[src/rtl/run_ctrl_pkg.sv]
// run_ctrl_pkg: shared definitions for the run/step controller.
//   STATE_W : width of the controller state (debug LED field)
//   state_t : FSM state encoding (IDLE=00, RUN=01, STEP=10, HALTED=11)
package run_ctrl_pkg;

    localparam int unsigned STATE_W = 2;

    typedef enum logic [STATE_W-1:0] {
        ST_IDLE   = 2'b00,
        ST_RUN    = 2'b01,
        ST_STEP   = 2'b10,
        ST_HALTED = 2'b11
    } state_t;

endpackage

[src/rtl/run_controller_button_debouncer.sv]
// button_debouncer: conditions a raw pushbutton into a one-cycle press request.
//   2-flop synchronizer -> optional debounce filter -> rising-edge detect.
//   Debounce filter is built only when RUN_CTRL_DEBOUNCE_EN is defined;
//   otherwise the edge detector works on the synchronized level directly.
// Parameters:
//   DEBOUNCE_CYCLES : consecutive stable cycles needed to accept a level change
//   DB_WIDTH        : debounce counter width, 2**DB_WIDTH > DEBOUNCE_CYCLES
// Ports:
//   clk      in  system clock
//   reset_n  in  asynchronous active-low reset
//   btn      in  raw asynchronous button level
//   step_req out one-cycle pulse per accepted press
module button_debouncer #(
    parameter int unsigned DEBOUNCE_CYCLES = 1_000_000,
    parameter int unsigned DB_WIDTH        = 20
) (
    input  logic clk,
    input  logic reset_n,
    input  logic btn,
    output logic step_req
);

    // Reject a counter too narrow to ever reach the terminal count.
    if ((64'd1 << DB_WIDTH) <= 64'(DEBOUNCE_CYCLES)) begin : g_bad_db_width
        $error("button_debouncer: DB_WIDTH too small for DEBOUNCE_CYCLES");
    end

    logic sync1;
    logic sync2;
    logic level;
    logic level_d;

    always_ff @(posedge clk or negedge reset_n) begin
        if (!reset_n) begin
            sync1 <= 1'b0;
            sync2 <= 1'b0;
        end else begin
            sync1 <= btn;
            sync2 <= sync1;
        end
    end

`ifdef RUN_CTRL_DEBOUNCE_EN
    localparam logic [DB_WIDTH-1:0] DB_LAST = DB_WIDTH'(DEBOUNCE_CYCLES - 1);

    logic [DB_WIDTH-1:0] db_cnt;
    logic                stable;

    // Any cycle where sync2 agrees with the accepted level restarts the run,
    // so only an uninterrupted run of DEBOUNCE_CYCLES differing samples flips it.
    always_ff @(posedge clk or negedge reset_n) begin
        if (!reset_n) begin
            db_cnt <= '0;
            stable <= 1'b0;
        end else if (sync2 == stable) begin
            db_cnt <= '0;
        end else if (db_cnt == DB_LAST) begin
            db_cnt <= '0;
            stable <= sync2;
        end else begin
            db_cnt <= db_cnt + 1'b1;
        end
    end

    assign level = stable;
`else
    assign level = sync2;
`endif

    always_ff @(posedge clk or negedge reset_n) begin
        if (!reset_n) begin
            level_d  <= 1'b0;
            step_req <= 1'b0;
        end else begin
            level_d  <= level;
            step_req <= level & ~level_d;
        end
    end

endmodule

[src/rtl/run_controller.sv]
// run_controller: run/step controller for the 16-bit CPU.
//   Turns pulse-generator ticks (free-run) or debounced STEP presses into a
//   single-cycle CPU clock enable, and gates the pulse generator while not
//   free-running. Optional button debounce: define RUN_CTRL_DEBOUNCE_EN.
// Parameters:
//   DEBOUNCE_CYCLES, DB_WIDTH : debounce filter length / counter width
//   STEP_COUNT_WIDTH          : width of step_count
// Ports:
//   clk        in  system clock
//   reset_n    in  asynchronous active-low reset
//   run_sw     in  1 = free-run mode (synchronous level)
//   step_btn   in  raw bouncing STEP pushbutton
//   tick       in  one-cycle pulse from pulse generator
//   halt       in  1 = CPU executed HLT
//   tick_en    out pulse generator enable, 1 exactly while in RUN
//   cpu_ce     out one-cycle CPU clock enable
//   state      out FSM state for debug LEDs
//   step_count out number of cpu_ce pulses issued (wraps)
module run_controller
    import run_ctrl_pkg::*;
#(
    parameter int unsigned DEBOUNCE_CYCLES  = 1_000_000,
    parameter int unsigned DB_WIDTH         = 20,
    parameter int unsigned STEP_COUNT_WIDTH = 16
) (
    input  logic                        clk,
    input  logic                        reset_n,
    input  logic                        run_sw,
    input  logic                        step_btn,
    input  logic                        tick,
    input  logic                        halt,
    output logic                        tick_en,
    output logic                        cpu_ce,
    output logic [STATE_W-1:0]          state,
    output logic [STEP_COUNT_WIDTH-1:0] step_count
);

    state_t state_q;
    state_t state_next;
    logic   cpu_ce_next;
    logic   tick_en_next;
    logic   step_req;

    button_debouncer #(
        .DEBOUNCE_CYCLES (DEBOUNCE_CYCLES),
        .DB_WIDTH        (DB_WIDTH)
    ) u_step_btn (
        .clk      (clk),
        .reset_n  (reset_n),
        .btn      (step_btn),
        .step_req (step_req)
    );

    always_ff @(posedge clk or negedge reset_n) begin
        if (!reset_n) begin
            state_q    <= ST_IDLE;
            cpu_ce     <= 1'b0;
            tick_en    <= 1'b0;
            step_count <= '0;
        end else begin
            state_q <= state_next;
            cpu_ce  <= cpu_ce_next;
            tick_en <= tick_en_next;
            if (cpu_ce) begin
                step_count <= step_count + 1'b1;
            end
        end
    end

    always_comb begin
        state_next  = state_q;
        cpu_ce_next = 1'b0;
        unique case (state_q)
            ST_IDLE: begin
                if (halt) begin
                    state_next = ST_HALTED;
                end else if (run_sw) begin
                    state_next = ST_RUN;
                end else if (step_req) begin
                    state_next  = ST_STEP;
                    cpu_ce_next = 1'b1;
                end
            end
            ST_RUN: begin
                if (halt) begin
                    state_next = ST_HALTED;
                end else if (!run_sw) begin
                    state_next = ST_IDLE;
                end else begin
                    // A tick only advances the CPU when the FSM stays in RUN.
                    cpu_ce_next = tick;
                end
            end
            ST_STEP: begin
                state_next = halt ? ST_HALTED : ST_IDLE;
            end
            ST_HALTED: begin
                if (!halt) begin
                    state_next = ST_IDLE;
                end
            end
            default: state_next = ST_IDLE;
        endcase
        // Registered from next state so tick_en tracks state == RUN exactly.
        tick_en_next = (state_next == ST_RUN);
    end

    assign state = state_q;

endmodule

[config.mk]
export PLATFORM = asap7
export DESIGN_NAME = run_controller
export DESIGN_NICKNAME = d
export VERILOG_FILES = /design/src/rtl/run_ctrl_pkg.sv /design/src/rtl/run_controller_button_debouncer.sv /design/src/rtl/run_controller.sv
export SDC_FILE = /design/constraint.sdc
export NUM_CORES = 1
export LEC_CHECK = 0
export ABC_AREA = 1
export BUFFER_PORTS_ARGS = -buffer_cell BUFx4_ASAP7_75t_R
export CORE_ASPECT_RATIO = 2
export CORE_MARGIN = 1
export CORE_UTILIZATION = 28
export CORNER = TC
export DETAILED_ROUTE_END_ITERATION = 16
export HOLD_SLACK_MARGIN = 6.0
export SLEW_MARGIN = 20
export SYNTH_ARGS = -nofsm -noshare
export SYNTH_HDL_FRONTEND = slang
export SYNTH_SLANG_ARGS = --single-unit
export TNS_END_PERCENT = 50
[constraint.sdc]
# times in ps, capacitances in fF
create_clock -name clk -period 595 [get_ports clk]
set_input_delay 29.75 -clock clk [delete_from_list [all_inputs] [get_ports clk]]
set_output_delay 29.75 -clock clk [all_outputs]
set_load 0.5 [all_outputs]
==> results of run 1 <==
## state kept, by name (all words and copies together) (netlist names)
register and cells:
cpu_ce 1, state 2, step_count 16, tick_en 1, u_step_btn.level 1, u_step_btn.level_d 1
u_step_btn.step_req 1, u_step_btn.sync1 1
## logic make-up (layout without fill, tap and decap cells)
| kind of cell | count (synthesis) | in the layout | synth area share [%] |
|---|---|---|---|
| flops | 24 | 24 | 48.8 |
| other cells | 1 | 24 | 0.235 |
| xor+xnor | 7 | 7 | 6.02 |
| compound gates | 11 | 11 | 6.49 |
| buf+inv | 32 | 66 | 9.23 |
| simple gates | 51 | 51 | 29.2 |
## stage by stage
| step | util [%] | worst slack [ps] | hold slack, ps |
|---|---|---|---|
| after floorplan | - | 377 | 8.59 |
| after global placement | 37.5 | 359 | 42.3 |
| after detailed placement | 37.5 | 355 | 42.4 |
| after CTS | 38.9 | 353 | 13.7 |
| after global routing | 38.9 | 347 | 13.1 |
| final | 38.9 | 352 | 14.5 |
## worst min-delay path: cells and delay by family
family                 cells  cell delay, ps
buffers and inverters      3              57
## power breakdown
part	total, mW	internal, mW	switching [mW]
clock	0.0249	0.00991	0.0150
combinational	0.0206	0.0120	0.00856
sequential	0.0432	0.0368	0.00632
## cell type report
type | count | area (um2) | area share (%)
Multi-Input combinational cell | 69 | 7.79 | 30.8
Clock buffer | 3 | 0.306 | 1.21
Tap cell | 84 | 2.45 | 9.70
Clock inverter | 1 | 0.0729 | 0.289
Tie cell | 24 | 1.05 | 4.16
Timing Repair Buffer | 32 | 3.06 | 12.1
Sequential cell | 24 | 9.10 | 36.0
Inverter | 30 | 1.43 | 5.66
## worst paths after layout
| kind | startpoint | endpoint | cells after the start |
|---|---|---|---|
| hold reg to reg | u_step_btn.sync1$_DFF_PN0_ | u_step_btn.level$_DFF_PN0_ | 1 |
| hold / removal | step_btn | u_step_btn.sync1$_DFF_PN0_ | 3 |
| max in group asynchronous | reset_n | step_count[9]$_DFFE_PN0P_ | 3 |
| min in group asynchronous | reset_n | step_count[4]$_DFFE_PN0P_ | 3 |
| setup / recovery | cpu_ce$_DFF_PN0_ | step_count[10]$_DFFE_PN0P_ | 4 |
| setup reg to reg | cpu_ce$_DFF_PN0_ | step_count[10]$_DFFE_PN0P_ | 4 |
## cells in the final DEF, fill, tap and decap left out, drive strengths merged, types with 3 or more instances in the layout
| cell type | Yosys | layout |
|---|---|---|
| BUF | 2 | 35 |
| AOI21 | 7 | 7 |
| NAND3 | 4 | 4 |
| NOR3 | 4 | 4 |
| OA21 | 3 | 3 |
| XOR2 | 7 | 7 |
| DFFASRHQN | 24 | 24 |
| TIEHI | 1 | 24 |
| INV | 30 | 31 |
| AND2 | 7 | 7 |
| NAND2 | 8 | 8 |
| NOR2 | 24 | 24 |
## layer usage
| metal | share of wire, % | global-route usage (%) | wire (um) | vias to the layer above |
|---|---|---|---|---|
| M5 | 5.1 | 2.07 | 17 | 0 |
| M1 | - | - | - | 459 |
| M2 | 30 | 6.78 | 101 | 623 |
| M7 | 0 | 0 | 0 | - |
| M4 | 4.8 | 1.21 | 16 | 17 |
| M6 | 0 | 0 | 0 | 0 |
| M3 | 60 | 10.4 | 201 | 39 |
## synth_stat cells
master       number  area, um2
AOI21x1           7      0.816
OR4x1             2      0.204
INVx8             1      0.146
AND4x1            1      0.102
NAND2x1           7      0.612
NAND2x2           1      0.146
XOR2x2            7       1.12
INVx1            28       1.22
AND2x2            7      0.612
INVx2             1     0.0583
DFFASRHQNx1      24       9.10
NOR2x2            3      0.437
NOR3x2            1      0.292
NOR2x1           21       1.84
NAND3x1           4      0.642
BUFx6f            2      0.292
NOR3x1            3      0.481
TIEHIx1           1     0.0437
OA21x2            3      0.306
AND3x1            1     0.0875
AO21x1            1     0.0875
## what timing repair did
| action | CTS | global route |
|---|---|---|
| resized for setup | 0 | 0 |
| hold buffers | 7 | 0 |
| endpoints found under the setup margin | 0 | 0 |
| hold endpoints to repair | 28 | 0 |
==> impl_metrics.env, run 1 <==
export IMPL_outcome="finished, final reports clean"
export IMPL_antenna_left=0
export IMPL_finalHoldViolCount=0
export IMPL_critPathBufInv=0
export IMPL_crit_path_cell_trace="NOR3x2 -> NAND3x1 -> NOR2x1 -> XOR2x2"
export IMPL_r2r_slack_ps=352
export IMPL_leakage_nw=17.2
export IMPL_crit_path_max_fanout=7
export IMPL_finalSetupViolations=0
export IMPL_powerDensity_nw_per_um2=3510
export IMPL_end_kind="flop"
export IMPL_worstPathArrival_ps=283
export IMPL_clk_latency_ps=54
export IMPL_drv_cap=0
export IMPL_rsz0062_at_grt="false"
export IMPL_post_dp_cell_area_um2=24.4
export IMPL_period_share_pct=40.8
export IMPL_cts_clk_slew_worst_paths_ps=26
export IMPL_worstPathRequired_ps=635
export IMPL_tritoncts="done"
export IMPL_peakVddDrop_mv=1.38
export IMPL_start_util_pct=28.7
export IMPL_cts_root_buf="BUFx4"
export IMPL_min_path_type="primary input to flop"
export IMPL_grt_pass1_vias=1188
export IMPL_drv_slew=0
export IMPL_power_mw=0.0887
export IMPL_cts_num_sinks=24
export IMPL_firstDrtPassIters=2
export IMPL_synth_cells=126
export IMPL_portBuffers=25
export IMPL_grt_pass1_wl_um=542
export IMPL_fin_skew_ps=2.86
export IMPL_clk_path_buf_depth=2
export IMPL_worst_pin_slew_ps=106
export IMPL_core_area_um2=64.9
export IMPL_post_cts_setup_buffers=0
export IMPL_vias=1138
export IMPL_htreeDepth=1
export IMPL_grt_usage_pct=4.28
export IMPL_grt_overflow=0
export IMPL_critical_path_class="flop to flop"
export IMPL_setup_tns_ps=0
export IMPL_antenna_cells=0
export IMPL_nFillCells=377
export IMPL_yosysWarnings=1
export IMPL_stdcell_count=267
export IMPL_synth_seq_cells=24
export IMPL_synth_seq_area_share_pct=48.8
export IMPL_mappedNetlistArea_um2=18.6
export IMPL_fp_dieArea_um2=105
export IMPL_relSlewSlack_pct=66.8
export IMPL_synth_area_per_cell_um2=0.148
export IMPL_dieHeight_um=13.5
export IMPL_numCtsBuffers=3
export IMPL_wl_um=336
export IMPL_cp_start_kind="flop"
export IMPL_drt_iter0_drc=12
export IMPL_slowest_delay_ps=99
export IMPL_gp_congestion=0.481
export IMPL_rows=42
export IMPL_post_drt_wl_per_cell_um=1.26
export IMPL_crit_family="flip-flops"
export IMPL_syn2layout_area_growth_pct=35.4
export IMPL_max_freq_ghz=4.12
export IMPL_dp_hpwl_um=283
export IMPL_drive_gt1_share_pct=32.8
export IMPL_die_w_um=7.77
export IMPL_ios=26
export IMPL_fin_nets=190
export IMPL_post_route_min_period_ps=243
export IMPL_vias_per_cell=4.26
export IMPL_grt_max_degree=25
export IMPL_drc=0
export IMPL_fin_area_um2=25.3
export IMPL_critPathSlowestCell="DFFASRHQNx1"
export IMPL_synth_cell_type_count=21
export IMPL_dp_cells=256
(Power assumes the default switching activity.)
==> inputs of run 2 (changes only) <==
- ABC_AREA: 1 -> 0
- clock period: 595 -> 200 ps (I/O delays scaled with it)
==> run 2 against run 1 <==
The run now ends with negative setup slack unresolved. Via count decreased by 11%. Total power grew to 2.8 times the previous value. Synthesized area down 20%. First-iteration DRC count rose by 120%.
==> impl_metrics.env, run 2 <==
export IMPL_grt_pass1_vias=1123
export IMPL_critical_path_class="flop to flop"
export IMPL_gp_congestion=0.491
export IMPL_stdcell_count=242
export IMPL_fin_area_um2=23.3
export IMPL_worstHoldPathCells=4
export IMPL_max_freq_ghz=3.87
export IMPL_leakage_nw=19.3
export IMPL_clk_latency_ps=50
export IMPL_post_route_min_period_ps=258
export IMPL_violations="negative setup slack"
export IMPL_synth_ff_type="DFFASRHQNx1"
export IMPL_portBuffers=25
export IMPL_grt_overflow=0
export IMPL_largest_register_ffs=16
export IMPL_relSlewSlack_pct=67.0
export IMPL_hold_end="state[1]$_DFF_PN0_"
export IMPL_nFillCells=268
export IMPL_dieHeight_um=12.3
export IMPL_synth_cell_type_count=17
export IMPL_grt_max_degree=25
export IMPL_fin_nets=175
export IMPL_die_w_um=7.16
export IMPL_firstDrtPassIters=3
export IMPL_core_area_um2=51.2
export IMPL_antenna_left=0
export IMPL_cts_root_buf="BUFx2"
export IMPL_powerDensity_nw_per_um2=10800
export IMPL_grt_pass1_wl_um=474
export IMPL_outcome="finished, violations left"
export IMPL_ys_top_cells_by_count="24 x DFFASRHQNx1, 23 x INVx1, 6 x AND2x2, 6 x OR3x1, 6 x XNOR2x2"
export IMPL_mappedNetlistArea_um2=14.9
export IMPL_peakVddDrop_mv=7.30
export IMPL_yosysWarnings=1
export IMPL_start_util_pct=29.1
export IMPL_cp_start_kind="flop"
export IMPL_synth_area_leaders="DFFASRHQNx1 61%, INVx1 6.8%, XNOR2x2 6.5%"
export IMPL_drive_gt1_share_pct=44.6
export IMPL_synth_top_area_share_pct=61.1
export IMPL_drt_iter0_drc=26
export IMPL_r2r_end="step_count[12]$_DFFE_PN0P_"
export IMPL_worst_pin_slew_ps=106
export IMPL_fin_skew_ps=4.79
export IMPL_vias_per_cell=4.20
export IMPL_vias=1016
export IMPL_min_path_type="primary input to flop"
export IMPL_end_kind="flop"
export IMPL_layout_common_cells="24 x DFFASRHQNx1, 24 x TIEHIx1, 24 x BUFx4"
export IMPL_synth_seq_area_share_pct=61.1
export IMPL_htreeDepth=1
export IMPL_ios=26
export IMPL_rows=37
export IMPL_period_share_pct=129
export IMPL_reg2reg_from="step_count[3]$_DFFE_PN0P_"
export IMPL_syn2layout_area_growth_pct=56.2
export IMPL_r2r_cells=4
export IMPL_synth_seq_cells=24
export IMPL_worstPathRequired_ps=232
export IMPL_power_mw=0.251
export IMPL_rsz0062_at_grt="true"
export IMPL_cts_num_sinks=24
export IMPL_finalSetupViolations=12
export IMPL_min_from="run_sw"
export IMPL_cts_clk_slew_worst_paths_ps=42
export IMPL_clk_path_buf_depth=2
export IMPL_numCtsBuffers=3
export IMPL_top_register="step_count"
export IMPL_synth_cells=89
export IMPL_tritoncts="done"
export IMPL_worstPathArrival_ps=290
export IMPL_dp_cells=224
export IMPL_wl_um=274
export IMPL_post_dp_cell_area_um2=21.8
export IMPL_synth_most_common_cell="DFFASRHQNx1"
export IMPL_drv_cap=0
export IMPL_dp_slack_ps=-58.3
export IMPL_async_reset_ff_share_pct=100
export IMPL_grt_usage_pct=4.22
export IMPL_antenna_cells=0
export IMPL_r2r_slack_ps=-58
export IMPL_drv_slew=0
export IMPL_dp_hpwl_um=218
export IMPL_yosysTopAreaCell="DFFASRHQNx1"
export IMPL_post_drt_wl_per_cell_um=1.13
export IMPL_finalHoldViolCount=0
export IMPL_fin_ws_ps=-58.5
export IMPL_crit_path_max_fanout=6
export IMPL_synth_area_per_cell_um2=0.167
export IMPL_drc=0
export IMPL_fp_dieArea_um2=88.2
==> run 2: final cells by class <==
cell class | instances | area [um2] | area share [%]
flip-flops and latches | 24 | 9.10 | 39.1
repair buffers | 53 | 4.90 | 21.1
multi-input cells | 40 | 4.72 | 20.3
well taps | 74 | 2.16 | 9.27
inverters | 23 | 1.05 | 4.51
tie cells | 24 | 1.05 | 4.51
clock buffers | 3 | 0.219 | 0.940
clock inverters | 1 | 0.0729 | 0.313
==> run 2: how the worst max path moves through the flow <==
stage | from | endpoint | depth (start not counted)
finish | step_count[3]$_DFFE_PN0P_ | step_count[12]$_DFFE_PN0P_ | 4
floorplan | cpu_ce$_DFF_PN0_ | step_count[12]$_DFFE_PN0P_ | 5
CTS | step_count[2]$_DFFE_PN0P_ | step_count[15]$_DFFE_PN0P_ | 4
global placement | step_count[1]$_DFFE_PN0P_ | step_count[12]$_DFFE_PN0P_ | 4
detailed placement | step_count[1]$_DFFE_PN0P_ | step_count[12]$_DFFE_PN0P_ | 4
global route | step_count[2]$_DFFE_PN0P_ | step_count[15]$_DFFE_PN0P_ | 4
==> run 2: power breakdown <==
group | switching (mW) | total [mW] | internal [mW]
Clock | 0.0438 | 0.0616 | 0.0178
Sequential | 0.00725 | 0.117 | 0.110
Combinational | 0.0277 | 0.0723 | 0.0446
Total | 0.0788 | 0.251 | 0.172
==> run 2: kinds of logic (layout without fill, tap and decap cells) <==
| logic type | after synthesis | in the layout | share of synthesized area (%) |
|---|---|---|---|
| simple gates | 21 | 21 | 13.4 |
| compound gates | 8 | 8 | 5.68 |
| flops | 24 | 24 | 61.1 |
| xor+xnor | 11 | 11 | 12.2 |
| buf+inv | 24 | 80 | 7.34 |
| other cells | 1 | 24 | 0.294 |
==> run 2: timing repair <==
item / CTS / global route
pin swaps: 5 / 5
hold buffers: 12 / 0
gates resized for setup: 1 / 5
setup buffers: 2 / 0
endpoints found under the setup margin: 12 / 15
hold endpoints to repair: 29 / 0
==> run 2: per-layer routing <==
layer | up-vias | wire, um | track usage (%)
M7 | - | 0 | 0
M6 | 0 | 0 | 0
M5 | 0 | 16 | 2.24
M4 | 16 | 15 | 1.34
M3 | 39 | 153 | 9.22
M2 | 562 | 89 | 7.67
M1 | 399 | - | -
==> run 2: worst max-delay path, stage by stage (launching register included) <==
cell         delay, ps
DFFASRHQNx1         70
OR5x1               53
OR4x1               56
OR4x1               47
XNOR2x1             14
==> run 2: through the flow <==
stage	TNS (ps)	hold WS, ps	utilization, %
floorplan	-540	-11.2	-
global placement	-508	22.0	42.4
detailed placement	-543	22.6	42.4
CTS	-564	7.93	45.2
global route	-649	8.53	45.4
finish	-548	8.99	45.4
==> inputs of run 3 (changes only) <==
- ABC_AREA: 0 -> default
- REMOVE_ABC_BUFFERS: default -> 1
==> run 3 against run 2 <==
The run still ends with negative setup slack unresolved. Clock skew rose by 0.77 ps. Die area unchanged. Non-clock buffer count is 2 lower. First-iteration DRC count decreased by 58%. Via count increased by 0.89%. Final area decreased by 0.88%. Critical endpoint is now step_count[8]$_DFFE_PN0P_. Critical path depth grew 1. Sequential cell count unchanged. Combinational power decreased by 7.9%. Wire length rose by 2.2%. Critical path type unchanged. Highest routed layer unchanged. Count of clock-buffer cells in the layout increased by 1.
==> impl_metrics.env, run 3 (synthesized netlist as in run 2, its figures left out) <==
export IMPL_drv_slew=0
export IMPL_grt_pass1_wl_um=463
export IMPL_leakage_nw=18.8
export IMPL_drive_gt1_share_pct=43.4
export IMPL_swShare_pct=29.5
export IMPL_antenna_left=0
export IMPL_stdcell_count=240
export IMPL_htreeDepth=1
export IMPL_cts_num_sinks=24
export IMPL_numCtsBuffers=3
export IMPL_dp_slack_ps=-53.6
export IMPL_setup_tns_ps=-554
export IMPL_m2_length_um=90
export IMPL_min_path_type="primary input to asynchronous set/reset pin"
export IMPL_pwr_share_clk_pct=29.0
export IMPL_crit_path_max_fanout=3
export IMPL_dp_cells=222
export IMPL_antenna_cells=0
export IMPL_dieHeight_um=12.3
export IMPL_gp_congestion=0.528
export IMPL_worstPathRequired_ps=235
export IMPL_grt_usage_pct=4.12
export IMPL_clk_latency_ps=49
export IMPL_fin_skew_ps=5.56
export IMPL_largest_register_ffs=16
export IMPL_vias=1025
export IMPL_violations="negative setup slack"
export IMPL_post_route_min_period_ps=258
export IMPL_nFillCells=277
export IMPL_outcome="finished, violations left"
export IMPL_core_area_um2=51.2
export IMPL_fp_dieArea_um2=88.2
export IMPL_worst_pin_slew_ps=111
export IMPL_clk_path_buf_depth=2
export IMPL_critPathSlowestCell="DFFASRHQNx1"
export IMPL_drv_cap=0
export IMPL_rows=37
export IMPL_drc=0
export IMPL_final_common_cell="BUFx4"
export IMPL_die_w_um=7.16
export IMPL_critPathBufInv=1
export IMPL_relSlewSlack_pct=65.4
export IMPL_post_drt_wl_per_cell_um=1.17
export IMPL_cp_start_kind="flop"
export IMPL_period_share_pct=129
export IMPL_pwr_share_seq_pct=45.3
export IMPL_powerDensity_nw_per_um2=11200
export IMPL_firstDrtPassIters=2
export IMPL_wl_um=280
export IMPL_fin_nets=173
export IMPL_dp_hpwl_um=219
export IMPL_tritoncts="done"
export IMPL_drt_iter0_drc=11
export IMPL_top_register="step_count"
export IMPL_peakVddDrop_mv=5.14
export IMPL_critical_path_class="flop to flop"
export IMPL_start_util_pct=29.1
export IMPL_ios=26
export IMPL_grt_max_degree=25
export IMPL_cts_root_buf="BUFx2"
export IMPL_cts_clk_slew_worst_paths_ps=42
export IMPL_crit_path_cell_trace="OR5x1 -> BUFx3 -> OR3x1 -> OR3x1 -> XNOR2x2"
export IMPL_end_kind="flop"
export IMPL_grt_pass1_vias=1027
export IMPL_internal_power_mw=0.183
export IMPL_power_switching_mw=0.0766
export IMPL_portBuffers=25
export IMPL_vias_per_cell=4.27
export IMPL_finalSetupViolations=12
export IMPL_max_freq_ghz=3.88
export IMPL_layout_common_cells="25 x BUFx4, 24 x DFFASRHQNx1, 24 x TIEHIx1"
export IMPL_dr_wl_m3_um=160
export IMPL_crit_family="simple AND/OR/NAND/NOR gates"
export IMPL_grt_overflow=0
export IMPL_fin_ws_ps=-57.8
export IMPL_dr_wl_m4_um=16
export IMPL_cp_common_cell="OR3x1"
export IMPL_worstPathArrival_ps=292
export IMPL_rsz0062_at_grt="true"
export IMPL_syn2layout_area_growth_pct=54.8
export IMPL_slowest_delay_ps=69
export IMPL_p_comb_share_pct=25.7
export IMPL_finalHoldViolCount=0
[run 3: cell types whose count changed in the layout (fill, tap and decap cells not counted), sizes merged]
cell	delta
BUF	-1
INV	-1
[run 3: per-layer routing]
metal	GRT usage, %	vias up	part of all wire (%)
M1	-	392	-
M2	7.74	568	32
M3	9.25	49	57
M4	1.24	16	5.7
M5	1.68	0	4.6
M6	0	0	0
M7	0	-	0
[run 3: final timing paths]
path	start	slack, ps	cells past startpoint	end
setup / recovery	cpu_ce$_DFF_PN0_	-58	5	step_count[8]$_DFFE_PN0P_
hold / removal	reset_n	5	3	step_count[11]$_DFFE_PN0P_
setup reg to reg	cpu_ce$_DFF_PN0_	-58	5	step_count[8]$_DFFE_PN0P_
hold reg to reg	u_step_btn.sync1$_DFF_PN0_	45	1	u_step_btn.level$_DFF_PN0_
max in group asynchronous	reset_n	162	3	step_count[5]$_DFFE_PN0P_
min in group clk	run_sw	11	4	state[1]$_DFF_PN0_
[run 3: cell type report]
type	instances	area (um2)	share of cell area [%]
inverter	23	1.04	4.49
timing repair buffer	51	4.67	20.2
sequential	24	9.10	39.4
clock buffer	4	0.394	1.71
tap	74	2.16	9.36
tie	24	1.05	4.55
multi-input combinational	40	4.67	20.2
[run 3: worst register-to-register path, stage delays in order (launching register included)]
cell	delay, ps
DFFASRHQNx1	69
OR5x1	54
BUFx3	24
OR3x1	30
OR3x1	35
XNOR2x2	31
[run 3: metrics by stage]
step                util (%)  power (mW)  cell area, um2  hold WS, ps
detailed placement      42.1       0.184            21.6         22.6
global placement        42.1       0.183            21.6         22.2
floorplan                  -       0.151            15.8        -11.2
finish                  45.0       0.259            23.1         4.60
CTS                     44.5       0.260            22.8         6.58
global route            45.0       0.269            23.1         7.23
[run 3: what timing repair did]
| item | CTS | global route |
|---|---|---|
| endpoints found under the hold margin | 29 | 1 |
| resized for setup | 0 | 2 |
| endpoints found under the setup margin | 11 | 14 |
| pin swaps | 3 | 1 |
| hold buffers | 10 | 1 |
| setup buffers | 1 | 2 |
[run 3: power groups by stage]
stage / logic (mW) / registers [mW] / clock network [mW]
2_1_floorplan: 0.0288 / 0.122 / 0
3_3_place_gp: 0.0618 / 0.121 / 0
3_5_place_dp: 0.0630 / 0.121 / 0
4_1_cts: 0.0666 / 0.118 / 0.0758
5_1_grt: 0.0702 / 0.119 / 0.0800
6_report: 0.0666 / 0.118 / 0.0752
